File: config.mk
export PLATFORM = asap7
export DESIGN_NAME = seg_scan_driver
export DESIGN_NICKNAME = d
export VERILOG_FILES = /design/src/rtl/seg_scan_driver.sv
export SDC_FILE = /design/constraint.sdc
export NUM_CORES = 1
export LEC_CHECK = 0
export BUFFER_PORTS_ARGS = -buffer_cell BUFx4_ASAP7_75t_R
export CAP_MARGIN = 20
export CORE_ASPECT_RATIO = 1.2
export CORE_MARGIN = 2
export CORE_UTILIZATION = 55
export CORNER = WC
export CTS_CLUSTER_SIZE = 25
export DETAILED_ROUTE_END_ITERATION = 7
export GPL_ROUTABILITY_DRIVEN = 1
export GPL_TIMING_DRIVEN = 0
export PLACE_DENSITY = 0.87
export SYNTH_ARGS = -nofsm -noshare
export SYNTH_HDL_FRONTEND = slang
export SYNTH_SLANG_ARGS = --single-unit
File: constraint.sdc
# times in ps, capacitances in fF
create_clock -name clk -period 850 [get_ports clk]
set_input_delay 170 -clock clk [delete_from_list [all_inputs] [get_ports clk]]
set_output_delay 170 -clock clk [all_outputs]
set_load 2 [all_outputs]
File: src/rtl/seg_scan_driver.sv
// Multiplexed seven-segment driver: captures a binary value, converts it to BCD
// with a sequential double-dabble engine and scans the digits onto common-anode pins.
module seg_scan_driver #(
    parameter int DIGITS      = 4,
    parameter int WIDTH       = 14,
    parameter int REFRESH_DIV = 100000
) (
    input  logic              clk,
    input  logic              rst,
    input  logic [WIDTH-1:0]  value,
    input  logic              load,
    input  logic [DIGITS-1:0] dp_mask,
    input  logic              blank_lz,
    output logic              busy,
    output logic              overflow,
    output logic [DIGITS-1:0] an,
    output logic [7:0]        seg
);

    localparam int BW   = 4 * DIGITS;
    localparam int CW   = $clog2(WIDTH + 1);
    localparam int DIVW = $clog2(REFRESH_DIV);
    localparam int IDXW = (DIGITS > 1) ? $clog2(DIGITS) : 1;

    function automatic logic [63:0] pow10(input int n);
        logic [63:0] r;
        r = 64'd1;
        for (int k = 0; k < n; k++) r = r * 64'd10;
        return r;
    endfunction

    localparam logic [63:0] LIMIT = pow10(DIGITS);

    // Segment order a..g, active-low.
    function automatic logic [6:0] glyph(input logic [3:0] d);
        case (d)
            4'd0:    glyph = 7'b0000001;
            4'd1:    glyph = 7'b1001111;
            4'd2:    glyph = 7'b0010010;
            4'd3:    glyph = 7'b0000110;
            4'd4:    glyph = 7'b1001100;
            4'd5:    glyph = 7'b0100100;
            4'd6:    glyph = 7'b0100000;
            4'd7:    glyph = 7'b0001111;
            4'd8:    glyph = 7'b0000000;
            4'd9:    glyph = 7'b0000100;
            default: glyph = 7'b1111111;
        endcase
    endfunction

    typedef enum logic [1:0] {IDLE, SHIFT, COMMIT} state_t;

    state_t            state_q;
    logic [WIDTH-1:0]  binReg_q;
    logic [BW-1:0]     bcdReg_q;
    logic [CW-1:0]     cnt_q;
    logic              ovfPend_q;
    logic              busy_q;
    logic [BW-1:0]     dispBcd_q;
    logic              dispOvf_q;
    logic [DIVW-1:0]   div_q;
    logic [IDXW-1:0]   idx_q;
    logic [DIGITS-1:0] an_q, an_d;
    logic [7:0]        seg_q, seg_d;

    logic [BW-1:0]     bcdAdj;
    logic [BW-1:0]     bcdReg_d;
    logic [WIDTH-1:0]  binReg_d;

    always_comb begin
        bcdAdj = bcdReg_q;
        for (int k = 0; k < DIGITS; k++) begin
            if (bcdReg_q[4*k +: 4] >= 4'd5)
                bcdAdj[4*k +: 4] = bcdReg_q[4*k +: 4] + 4'd3;
        end
        {bcdReg_d, binReg_d} = {bcdAdj, binReg_q} << 1;
    end

    // Display registers change only in COMMIT, so the scan never sees a half-converted value.
    always_ff @(posedge clk or posedge rst) begin
        if (rst) begin
            state_q   <= IDLE;
            binReg_q  <= '0;
            bcdReg_q  <= '0;
            cnt_q     <= '0;
            ovfPend_q <= 1'b0;
            busy_q    <= 1'b0;
            dispBcd_q <= '0;
            dispOvf_q <= 1'b0;
        end else begin
            case (state_q)
                IDLE: begin
                    if (load) begin
                        binReg_q  <= value;
                        bcdReg_q  <= '0;
                        ovfPend_q <= ({{(64-WIDTH){1'b0}}, value} >= LIMIT);
                        cnt_q     <= CW'(WIDTH);
                        busy_q    <= 1'b1;
                        state_q   <= SHIFT;
                    end
                end
                SHIFT: begin
                    bcdReg_q <= bcdReg_d;
                    binReg_q <= binReg_d;
                    cnt_q    <= cnt_q - CW'(1);
                    if (cnt_q == CW'(1))
                        state_q <= COMMIT;
                end
                COMMIT: begin
                    dispBcd_q <= bcdReg_q;
                    dispOvf_q <= ovfPend_q;
                    busy_q    <= 1'b0;
                    state_q   <= IDLE;
                end
                default: state_q <= IDLE;
            endcase
        end
    end

    always_ff @(posedge clk or posedge rst) begin
        if (rst) begin
            div_q <= '0;
            idx_q <= '0;
        end else if (div_q == DIVW'(REFRESH_DIV - 1)) begin
            div_q <= '0;
            idx_q <= (idx_q == IDXW'(DIGITS - 1)) ? '0 : idx_q + IDXW'(1);
        end else begin
            div_q <= div_q + DIVW'(1);
        end
    end

    // Leading-zero test covers the scanned digit and everything to its left.
    always_comb begin
        logic       upperZero;
        logic [6:0] g;
        upperZero = 1'b1;
        for (int k = 0; k < DIGITS; k++) begin
            if (k >= int'(idx_q) && dispBcd_q[4*k +: 4] != 4'd0)
                upperZero = 1'b0;
        end
        if (dispOvf_q)
            g = 7'b1111110;
        else if (blank_lz && idx_q != '0 && upperZero)
            g = 7'b1111111;
        else
            g = glyph(dispBcd_q[4*idx_q +: 4]);
        seg_d = {g, ~dp_mask[idx_q]};
        an_d  = ~(DIGITS'(1) << idx_q);
    end

    always_ff @(posedge clk or posedge rst) begin
        if (rst) begin
            an_q  <= '1;
            seg_q <= 8'hFF;
        end else begin
            an_q  <= an_d;
            seg_q <= seg_d;
        end
    end

    assign busy     = busy_q;
    assign overflow = dispOvf_q;
    assign an       = an_q;
    assign seg      = seg_q;

endmodule

==> impl_metrics.toml, run 1 <==
[timing]
rsz0062_at_grt = "no"
slew-limit-headroom_pct = 54.0
hold-worst-slack_ps = 82.9
period_share_pct = 61.6
worst_slew_pin_slew_ps = 147
fin_crit_ps = 524
final-max-slew-violation-count = 0
setup-violations-final = 0
smallest_setup_slack_after_layout_ps = 326
finalHoldViolCount = 0
clock_skew_ps = 6.28
fmax_mhz = 1910

[routing]
m3WireLength_um = 640
detail-route-antenna-nets = 0
vias = 4320
drt_first_pass_iters = 4
route.detailed.drc = 0
m2Wirelength_um = 376
detail_route.wl_per_cell_um = 1.72
routed_wl_mm = 1.14
detailed_router_s_first_iteration_violation_count = 114
routed_length_on_m4_um = 94
avgViaCountPerCell = 6.55

[synthesis]
number_of_warning_messages_in_the_yosys_log = 1
yosysSeqAreaShare_pct = 48.9
post_synth_inst_count = 434
netlist_area_before_placement_um2 = 66.6
synth.distinct_cells = 32
compound_gate_portion_of_the_synthesized_area_pct = 23.8
synthDominantCellAreaShare_pct = 48.9
netlist.top_cell.by_area = "DFFASRHQNx1_ASAP7_75t_R"
synthAdderAreaFrac_pct = 0
main_area_contributors_after_synthesis = "DFFASRHQNx1_ASAP7_75t_R 49%, NAND2x1_ASAP7_75t_R 5.5%, AOI21x1_ASAP7_75t_R 4.2%, AO21x1_ASAP7_75t_R 3.8%, AND3x1_ASAP7_75t_R 3.4%"
post_synth_xor_area_fraction_pct = 3.87
yosys.area_share.simple_pct = 17.4
synthesis.area_per_instance_um2 = 0.153
synth_top_flop_cell = "DFFASRHQNx1_ASAP7_75t_R"
synthesized_flop_and_latch_total = 86
asyncSetResetFlopFracSynth_pct = 100
synth_comb_area_leader = "compound AO/OA/AOI/OAI gates"

[floorplan]
die_area_um2 = 225
floorplan.core_area_um2 = 119
ioPinCount = 36
initial_core_utilization_pct = 56.1
rows = 44
die_h_um = 16.1
floorplan.die.width_um = 14.0

[setup_path]
critical_path.endpoint_type = "register"
cp_data_arrival_time_ps = 590
start_kind = "register"
timing.reg2reg.setup_slack_ps = 326
cp_data_required_time_ps = 916
timing.setup.critical_path_class = "register to register"
critical_path_peak_fanout = 6

[place]
dpl_cell_area_um2 = 77.1
port_buffers = 35
routabilityCongestion = 0.552
post-dp-hpwl_um = 882
placement.setup.worst_slack_ps = 330

[clock_network]
cts_buffer_depth = 2
cts.root.buffer_cell = "BUFx4_ASAP7_75t_R"
cts.repair_timing.setup_buffer_count = 0
ctsResizeCount = 0
cts_tree = "done"
clock-sinks = 86
clkTransAtPathRegs_ps = 36
tritoncts.num_buffers = 9
hold_buffers = 0
clk-insertion-delay-late_ps = 94
cts.htree.levels = 3

[run]
timing.max_cap.violations = 0

[layout]
final_cell_area_um2 = 78.9
nNetsFinal = 589
area_growth_syn_to_layout_pct = 18.5
fillCellCount = 577
insertedDiodeCount = 0
layout_common_cells = "86 x DFFASRHQNx1_ASAP7_75t_R, 86 x TIEHIx1_ASAP7_75t_R, 44 x BUFx4_ASAP7_75t_R"
layout-drive-gt1-share_pct = 29.4

[global_route]
global_route.usage.total_pct = 6.36
grt_first_pass_wirelength_mm = 1.93
grt-ovfl-total = 0
grt_pass1_vias = 4205
grt_max_degree = 35

[outcome]
outcome = "finished clean"

[pwr]
static-leakage-power_nw = 785
power.total_mw = 0.377
p_per_area_mw_per_mm2 = 4780
irDropWorstVdd_mv = 1.71

[worst_hold_path]
timing.hold.worst.class = "register to register"
-- per-stage QoR --
| step | instances | utilization (%) | TNS, ps |
|---|---|---|---|
| after floorplan | 519 | - | 0 |
| after global placement | 642 | 64.4 | -496 |
| after detailed placement | 644 | 65.0 | 0 |
| after CTS | 660 | 66.5 | 0 |
| after global routing | 660 | 66.5 | 0 |
| final | 660 | 66.5 | 0 |
-- power by group --
group | internal (mW) | switching, mW | leakage [nW]
registers | 0.115 | 0.0229 | 188
clock network | 0.0282 | 0.0301 | 30.6
logic | 0.0927 | 0.0875 | 566
total | 0.236 | 0.141 | 785
-- state kept, by name, indices dropped and copies added (netlist names) --
register and flops:
state_q 2, seg 8, div_q 17, bcdReg_q 16, an 4, busy 1, binReg_q 14, cnt_q 4
dispBcd_q 16, overflow 1, idx_q 2, ovfPend_q 1
-- Yosys cell counts, types with 7 or more instances --
library cell,count
AND2x2_ASAP7_75t_R,17
AND3x1_ASAP7_75t_R,26
AO21x1_ASAP7_75t_R,29
AOI21x1_ASAP7_75t_R,24
BUFx2_ASAP7_75t_R,27
DFFASRHQNx1_ASAP7_75t_R,86
INVx1_ASAP7_75t_R,40
NAND2x1_ASAP7_75t_R,42
NOR2x1_ASAP7_75t_R,8
OA211x2_ASAP7_75t_R,19
OA21x2_ASAP7_75t_R,17
OAI21x1_ASAP7_75t_R,11
OAI22x1_ASAP7_75t_R,8
OR2x2_ASAP7_75t_R,9
OR3x1_ASAP7_75t_R,12
XNOR2x2_ASAP7_75t_R,7
XOR2x2_ASAP7_75t_R,8
-- worst max-delay path, stage by stage, from the launching register on --
cell and delay (ps):
DFFASRHQNx1_ASAP7_75t_R 123, OR5x1_ASAP7_75t_R 102, OR5x1_ASAP7_75t_R 106, OR5x1_ASAP7_75t_R 83, XOR2x2_ASAP7_75t_R 53, AND2x2_ASAP7_75t_R 28
-- per-layer routing --
| layer | track usage (%) | part of all wire, % |
|---|---|---|
| M4 | 2.47 | 8.3 |
| M3 | 14.1 | 56 |
| M7 | 0 | 0 |
| M2 | 12.3 | 33 |
| M6 | 0 | 0 |
| M5 | 1.78 | 2.2 |
-- final timing paths --
| kind | startpoint | cells past startpoint | endpoint |
|---|---|---|---|
| max in group asynchronous | rst | 3 | an[2] |
| worst max register to register | div_q[0] | 5 | div_q[16] |
| worst min-delay path | binReg_q[1] | 1 | binReg_q[1] |
| worst max-delay path | div_q[0] | 5 | div_q[16] |
| worst min register to register | binReg_q[1] | 1 | binReg_q[1] |
| min in group asynchronous | rst | 2 | bcdReg_q[2] |
-- area by class of cell --
| cell class | count | area (µm²) | area share (%) |
|---|---|---|---|
| Tap cell | 88 | 2.57 | 3.25 |
| Inverter | 41 | 1.85 | 2.35 |
| Buffer | 29 | 2.14 | 2.72 |
| Clock buffer | 14 | 1.65 | 2.09 |
| Tie cell | 86 | 3.76 | 4.77 |
| Sequential cell | 86 | 32.6 | 41.3 |
| Timing Repair Buffer | 37 | 4.21 | 5.34 |
| Multi-Input combinational cell | 277 | 30.0 | 38.0 |
| Clock inverter | 2 | 0.146 | 0.185 |
-- cells by family after synthesis --
logic type / after synthesis
flip-flops: 86
other: 1
AND/OR/NAND/NOR: 129
XOR/XNOR: 16
buffers and inverters: 70
AO/OA/AOI/OAI: 132
Note: power is estimated with default switching activity, not from simulation.
==> run 2: changes to the inputs <==
- clock period: 850 -> 520 ps (I/O delays scaled with it)
==> run 2 against run 1 <==
Cell area grew 0.46%. Total power grew 63%. Clock power grew 57%. Combinational power grew 64%. Wire length grew 0.79%. Clock skew shrank 0.24 ps. Worst hold slack lost 51 ps. Register-to-register slack lost 320 ps. Fmax grew 2.5%. Sequential power grew 63%. Clock-buffer cell count shrank 2. Critical endpoint unchanged. Largest power group unchanged.
==> impl_metrics.toml, run 2 (synthesis gave the netlist of run 1 again) <==
[outcome]
outcome = "finished clean"

[timing]
setup-violations-final = 0
clock_skew_ps = 6.04
worst_slew_pin_slew_ps = 143
fin_tns_setup_ps = 0
hold-worst-slack_ps = 31.9
fmax_mhz = 1960
final-max-slew-violation-count = 0
fin_crit_ps = 511
finalHoldViolCount = 0
slew-limit-headroom_pct = 55.4
period_share_pct = 98.3

[floorplan]
ioPinCount = 36
floorplan.die.width_um = 14.0
floorplan.core_area_um2 = 119
die_area_um2 = 225
die_h_um = 16.1
initial_core_utilization_pct = 56.1
rows = 44

[place]
routabilityCongestion = 0.553
place_inst = 644
port_buffers = 35
post-dp-hpwl_um = 880

[routing]
detail-route-antenna-nets = 0
routed_length_on_m4_um = 101
vias = 4381
m2Wirelength_um = 374
drt_first_pass_iters = 4
route.detailed.drc = 0
detail_route.wl_per_cell_um = 1.72
detailed_router_s_first_iteration_violation_count = 75
m3WireLength_um = 642
routed_wl_mm = 1.15
avgViaCountPerCell = 6.58

[setup_path]
critical_path.endpoint_type = "register"
timing.setup.critical_path_class = "register to register"
cp_data_arrival_time_ps = 581
start_kind = "register"
critical_path_peak_fanout = 6
cp_data_required_time_ps = 590

[pwr]
p_per_area_mw_per_mm2 = 7730
power.total_mw = 0.613
irDropWorstVdd_mv = 2.86
static-leakage-power_nw = 794

[clock_network]
cts_tree = "done"
cts.htree.levels = 3
tritoncts.num_buffers = 9
cts_buffer_depth = 2
ctsResizeCount = 0
clk-insertion-delay-late_ps = 93
hold_buffers = 0
clkTransAtPathRegs_ps = 39
clock-sinks = 86
cts.root.buffer_cell = "BUFx4_ASAP7_75t_R"

[layout]
layout-drive-gt1-share_pct = 30.1
seq_area_um2 = 32.6
fillCellCount = 583
insertedDiodeCount = 0
cell_count_final_fillers_out = 666
nNetsFinal = 595
area_growth_syn_to_layout_pct = 19.1
flip_flop_count_of_the_largest_register_after_layout = 17
postLayoutCoreUtil_pct = 66.8
multi_input_logic_area_um2 = 30.0
registers_with_the_most_flip_flops = "div_q x17, bcdReg_q x16, dispBcd_q x16"
layout_common_cells = "86 x DFFASRHQNx1_ASAP7_75t_R, 86 x TIEHIx1_ASAP7_75t_R, 44 x BUFx4_ASAP7_75t_R"
top_register = "div_q"

[worst_hold_path]
timing.hold.worst.class = "primary input to async pin"

[global_route]
gr-usage-m2_pct = 12.3
grt_pass1_vias = 4144
use_m3_pct = 13.9
globalRoutem4Util_pct = 2.17
grt.busiest_layer = "M3"
grt_max_degree = 36
grt_first_pass_wirelength_mm = 1.91
global_route.usage.total_pct = 6.25
grt-ovfl-total = 0

[run]
timing.max_cap.violations = 0
==> run 2: changes by cell type in the layout (fill, tap and decap cells not counted), sizes merged <==
cell,previous run,this run
BUF,80,84
INV,43,45
==> run 2: through the flow <==
stage                     setup slack (ps)  area, µm²
final                                 9.00       79.3
after global routing                 -1.09       79.3
after CTS                            0.170       78.9
after detailed placement              4.27       77.1
after global placement                7.95       76.5
after floorplan                       24.5       70.3
==> run 2: metal layers <==
metal  vias up  share of wire (%)
M7           -                  0
M6           0                  0
M5           0                2.4
M4          23                8.8
M3         212                 56
M2        2460                 33
M1        1686                  -
==> run 2: worst paths after layout <==
path | start | endpoint | slack (ps) | depth (start not counted)
max | div_q[2] | div_q[16] | 9 | 5
min | rst | binReg_q[2] | 32 | 2
max reg2reg | div_q[2] | div_q[16] | 9 | 5
min reg2reg | dispBcd_q[2] | dispBcd_q[2] | 83 | 1
max in group asynchronous | rst | seg[7] | 374 | 3
min in group clk | value[0] | binReg_q[0] | 49 | 2
==> run 2: critical path: stages, from the launching register on <==
cell and delay [ps]:
DFFASRHQNx1_ASAP7_75t_R 113, OR5x1_ASAP7_75t_R 106, OR5x1_ASAP7_75t_R 106, OR5x1_ASAP7_75t_R 82, XOR2x2_ASAP7_75t_R 52, AND2x2_ASAP7_75t_R 28
==> run 2: cell type report <==
cell class,count,area share [%]
Sequential cell,86,41.1
Multi-Input combinational cell,277,37.8
Timing Repair Buffer,43,5.87
Tie cell,86,4.74
Tap cell,88,3.24
Buffer,29,2.70
Inverter,41,2.33
Clock buffer,12,1.73
Clock inverter,4,0.441
==> run 2: power breakdown <==
part           total (mW)  switching (mW)  leakage, nW  internal (mW)
combinational       0.296           0.144          577          0.152
clock              0.0918          0.0514         29.0         0.0403
sequential          0.225          0.0373          188          0.188
==> run 2: timing repair <==
action                                  in CTS  in global routing
endpoints found under the hold margin        0                  0
endpoints found under the setup margin       0                  2
setup buffers                                0                  6
==> run 3: changes to the inputs <==
- clock period: 520 -> 498 ps (I/O delays scaled with it)
==> run 3 against run 2 <==
Sequential power rose by 4%. Total power increased by 4.3%. Setup slack improved by 14 ps. Sequential cell count unchanged. Critical endpoint is now div_q[14]. Highest routed layer unchanged.
==> impl_metrics.toml, run 3 (synthesis gave the netlist of run 1 again) <==
[pwr]
irDropWorstVdd_mv = 2.98
p_per_area_mw_per_mm2 = 8070
static-leakage-power_nw = 794

[layout]
insertedDiodeCount = 0
layout-drive-gt1-share_pct = 30.1
top_register = "div_q"
fillCellCount = 584
registers_with_the_most_flip_flops = "div_q x17, bcdReg_q x16, dispBcd_q x16"
flip_flop_count_of_the_largest_register_after_layout = 17
area_growth_syn_to_layout_pct = 19.1
nNetsFinal = 595
layout_common_cells = "86 x DFFASRHQNx1_ASAP7_75t_R, 86 x TIEHIx1_ASAP7_75t_R, 44 x BUFx4_ASAP7_75t_R"
cell_count_final_fillers_out = 666

[clock_network]
cts.root.buffer_cell = "BUFx4_ASAP7_75t_R"
cts_tree = "done"
cts.repair_timing.setup_buffer_count = 6
hold_buffers = 0
cts_buffer_depth = 2
tritoncts.num_buffers = 9
clk-insertion-delay-late_ps = 93
cts.htree.levels = 3
ctsResizeCount = 0
clock-sinks = 86
clkTransAtPathRegs_ps = 39

[timing]
worst_slew_pin_slew_ps = 143
finalHoldViolCount = 0
hold-worst-slack_ps = 27.5
rsz0062_at_grt = "no"
smallest_setup_slack_after_layout_ps = 22.5
clock_skew_ps = 6.37
final-max-slew-violation-count = 0
period_share_pct = 95.5
slew-limit-headroom_pct = 55.4
fin_crit_ps = 475
setup-violations-final = 0
fmax_mhz = 2100

[floorplan]
ioPinCount = 36
floorplan.die.width_um = 14.0
initial_core_utilization_pct = 56.1
die_area_um2 = 225
die_h_um = 16.1
floorplan.core_area_um2 = 119
rows = 44

[routing]
avgViaCountPerCell = 6.56
detailed_router_s_first_iteration_violation_count = 73
m3WireLength_um = 637
drt_first_pass_iters = 4
m2Wirelength_um = 372
routed_wl_mm = 1.14
detail-route-antenna-nets = 0
routed_length_on_m4_um = 103
vias = 4369
detail_route.wl_per_cell_um = 1.71
route.detailed.drc = 0

[setup_path]
critical_path_peak_fanout = 5
start_kind = "register"
worst_r2r_endpoint = "div_q[14]"
timing.setup.critical_path_class = "register to register"
worst-r2r-cell-count = 6
timing.reg2reg.setup_slack_ps = 23
cp_data_required_time_ps = 567
cp_data_arrival_time_ps = 544
crit_path_end = "div_q[14]"
r2r_start = "div_q[3]"
critical_path.endpoint_type = "register"
worst_setup_path_startpoint = "div_q[3]"

[global_route]
grt.busiest_layer = "M3"
grt_pass1_vias = 4181
grt_first_pass_wirelength_mm = 1.93
gr-usage-m2_pct = 12.4
use_m3_pct = 14.0
grt_max_degree = 36
globalRoutem4Util_pct = 2.13
global_route.usage.total_pct = 6.31
grt-ovfl-total = 0

[worst_hold_path]
timing.hold.worst.class = "primary input to async pin"

[place]
port_buffers = 35
place_inst = 644
placement.setup.worst_slack_ps = -17.7
routabilityCongestion = 0.553
post-dp-hpwl_um = 880

[run]
timing.max_cap.violations = 0

[outcome]
outcome = "finished clean"
[run 3: cell types whose count changed in the layout (fill, tap and decap cells not counted)]
cell | previous run | this run
BUFx2_ASAP7_75t_R | 34 | 33
BUFx3_ASAP7_75t_R | 2 | 3
[run 3: area by class of cell]
type                       instances  area (µm²)  area share, %
clock inverter                     4       0.350          0.441
multi-input combinational        277        30.0           37.8
sequential                        86        32.6           41.1
tap                               88        2.57           3.24
tie                               86        3.76           4.74
timing repair buffer              43        4.67           5.88
clock buffer                      12        1.37           1.73
buffer                            29        2.14           2.70
inverter                          41        1.85           2.33
[run 3: per-layer routing]
layer / vias up / share of wire (%)
M2: 2437 / 33
M1: 1686 / -
M7: - / 0
M4: 22 / 9.0
M6: 0 / 0
M5: 0 / 2.5
M3: 224 / 56
[run 3: worst min path at each step]
stage	to	slack, ps	cells after the start
3_3_place_gp	binReg_q[5]	82	1
2_1_floorplan	binReg_q[10]	79	1
6_report	binReg_q[2]	27	2
5_1_grt	binReg_q[2]	21	2
3_5_place_dp	binReg_q[7]	83	1
4_1_cts	binReg_q[2]	27	2
[run 3: power by group]
group          switching, mW  internal (mW)  leakage, nW  total (mW)
Clock                 0.0537         0.0421         29.0      0.0959
Sequential            0.0390          0.196          188       0.235
Combinational          0.150          0.158          577       0.309
Total                  0.242          0.397          794       0.640
[run 3: through the flow]
step	power (mW)	setup TNS (ps)	area, µm²	util [%]
finish	0.640	0	79.3	66.8
detailed placement	0.547	-20.8	77.1	65.0
floorplan	0.498	0	70.3	-
global placement	0.539	-14.1	76.5	64.4
CTS	0.641	0	79.3	66.8
global route	0.665	0	79.3	66.8
[run 3: worst max-delay path, stage by stage, from the launching register on]
cell and delay [ps]:
DFFASRHQNx1_ASAP7_75t_R 109, OR5x1_ASAP7_75t_R 84, OR5x1_ASAP7_75t_R 97, BUFx3_ASAP7_75t_R 42, OR3x1_ASAP7_75t_R 56, OR2x2_ASAP7_75t_R 44
XNOR2x1_ASAP7_75t_R 18
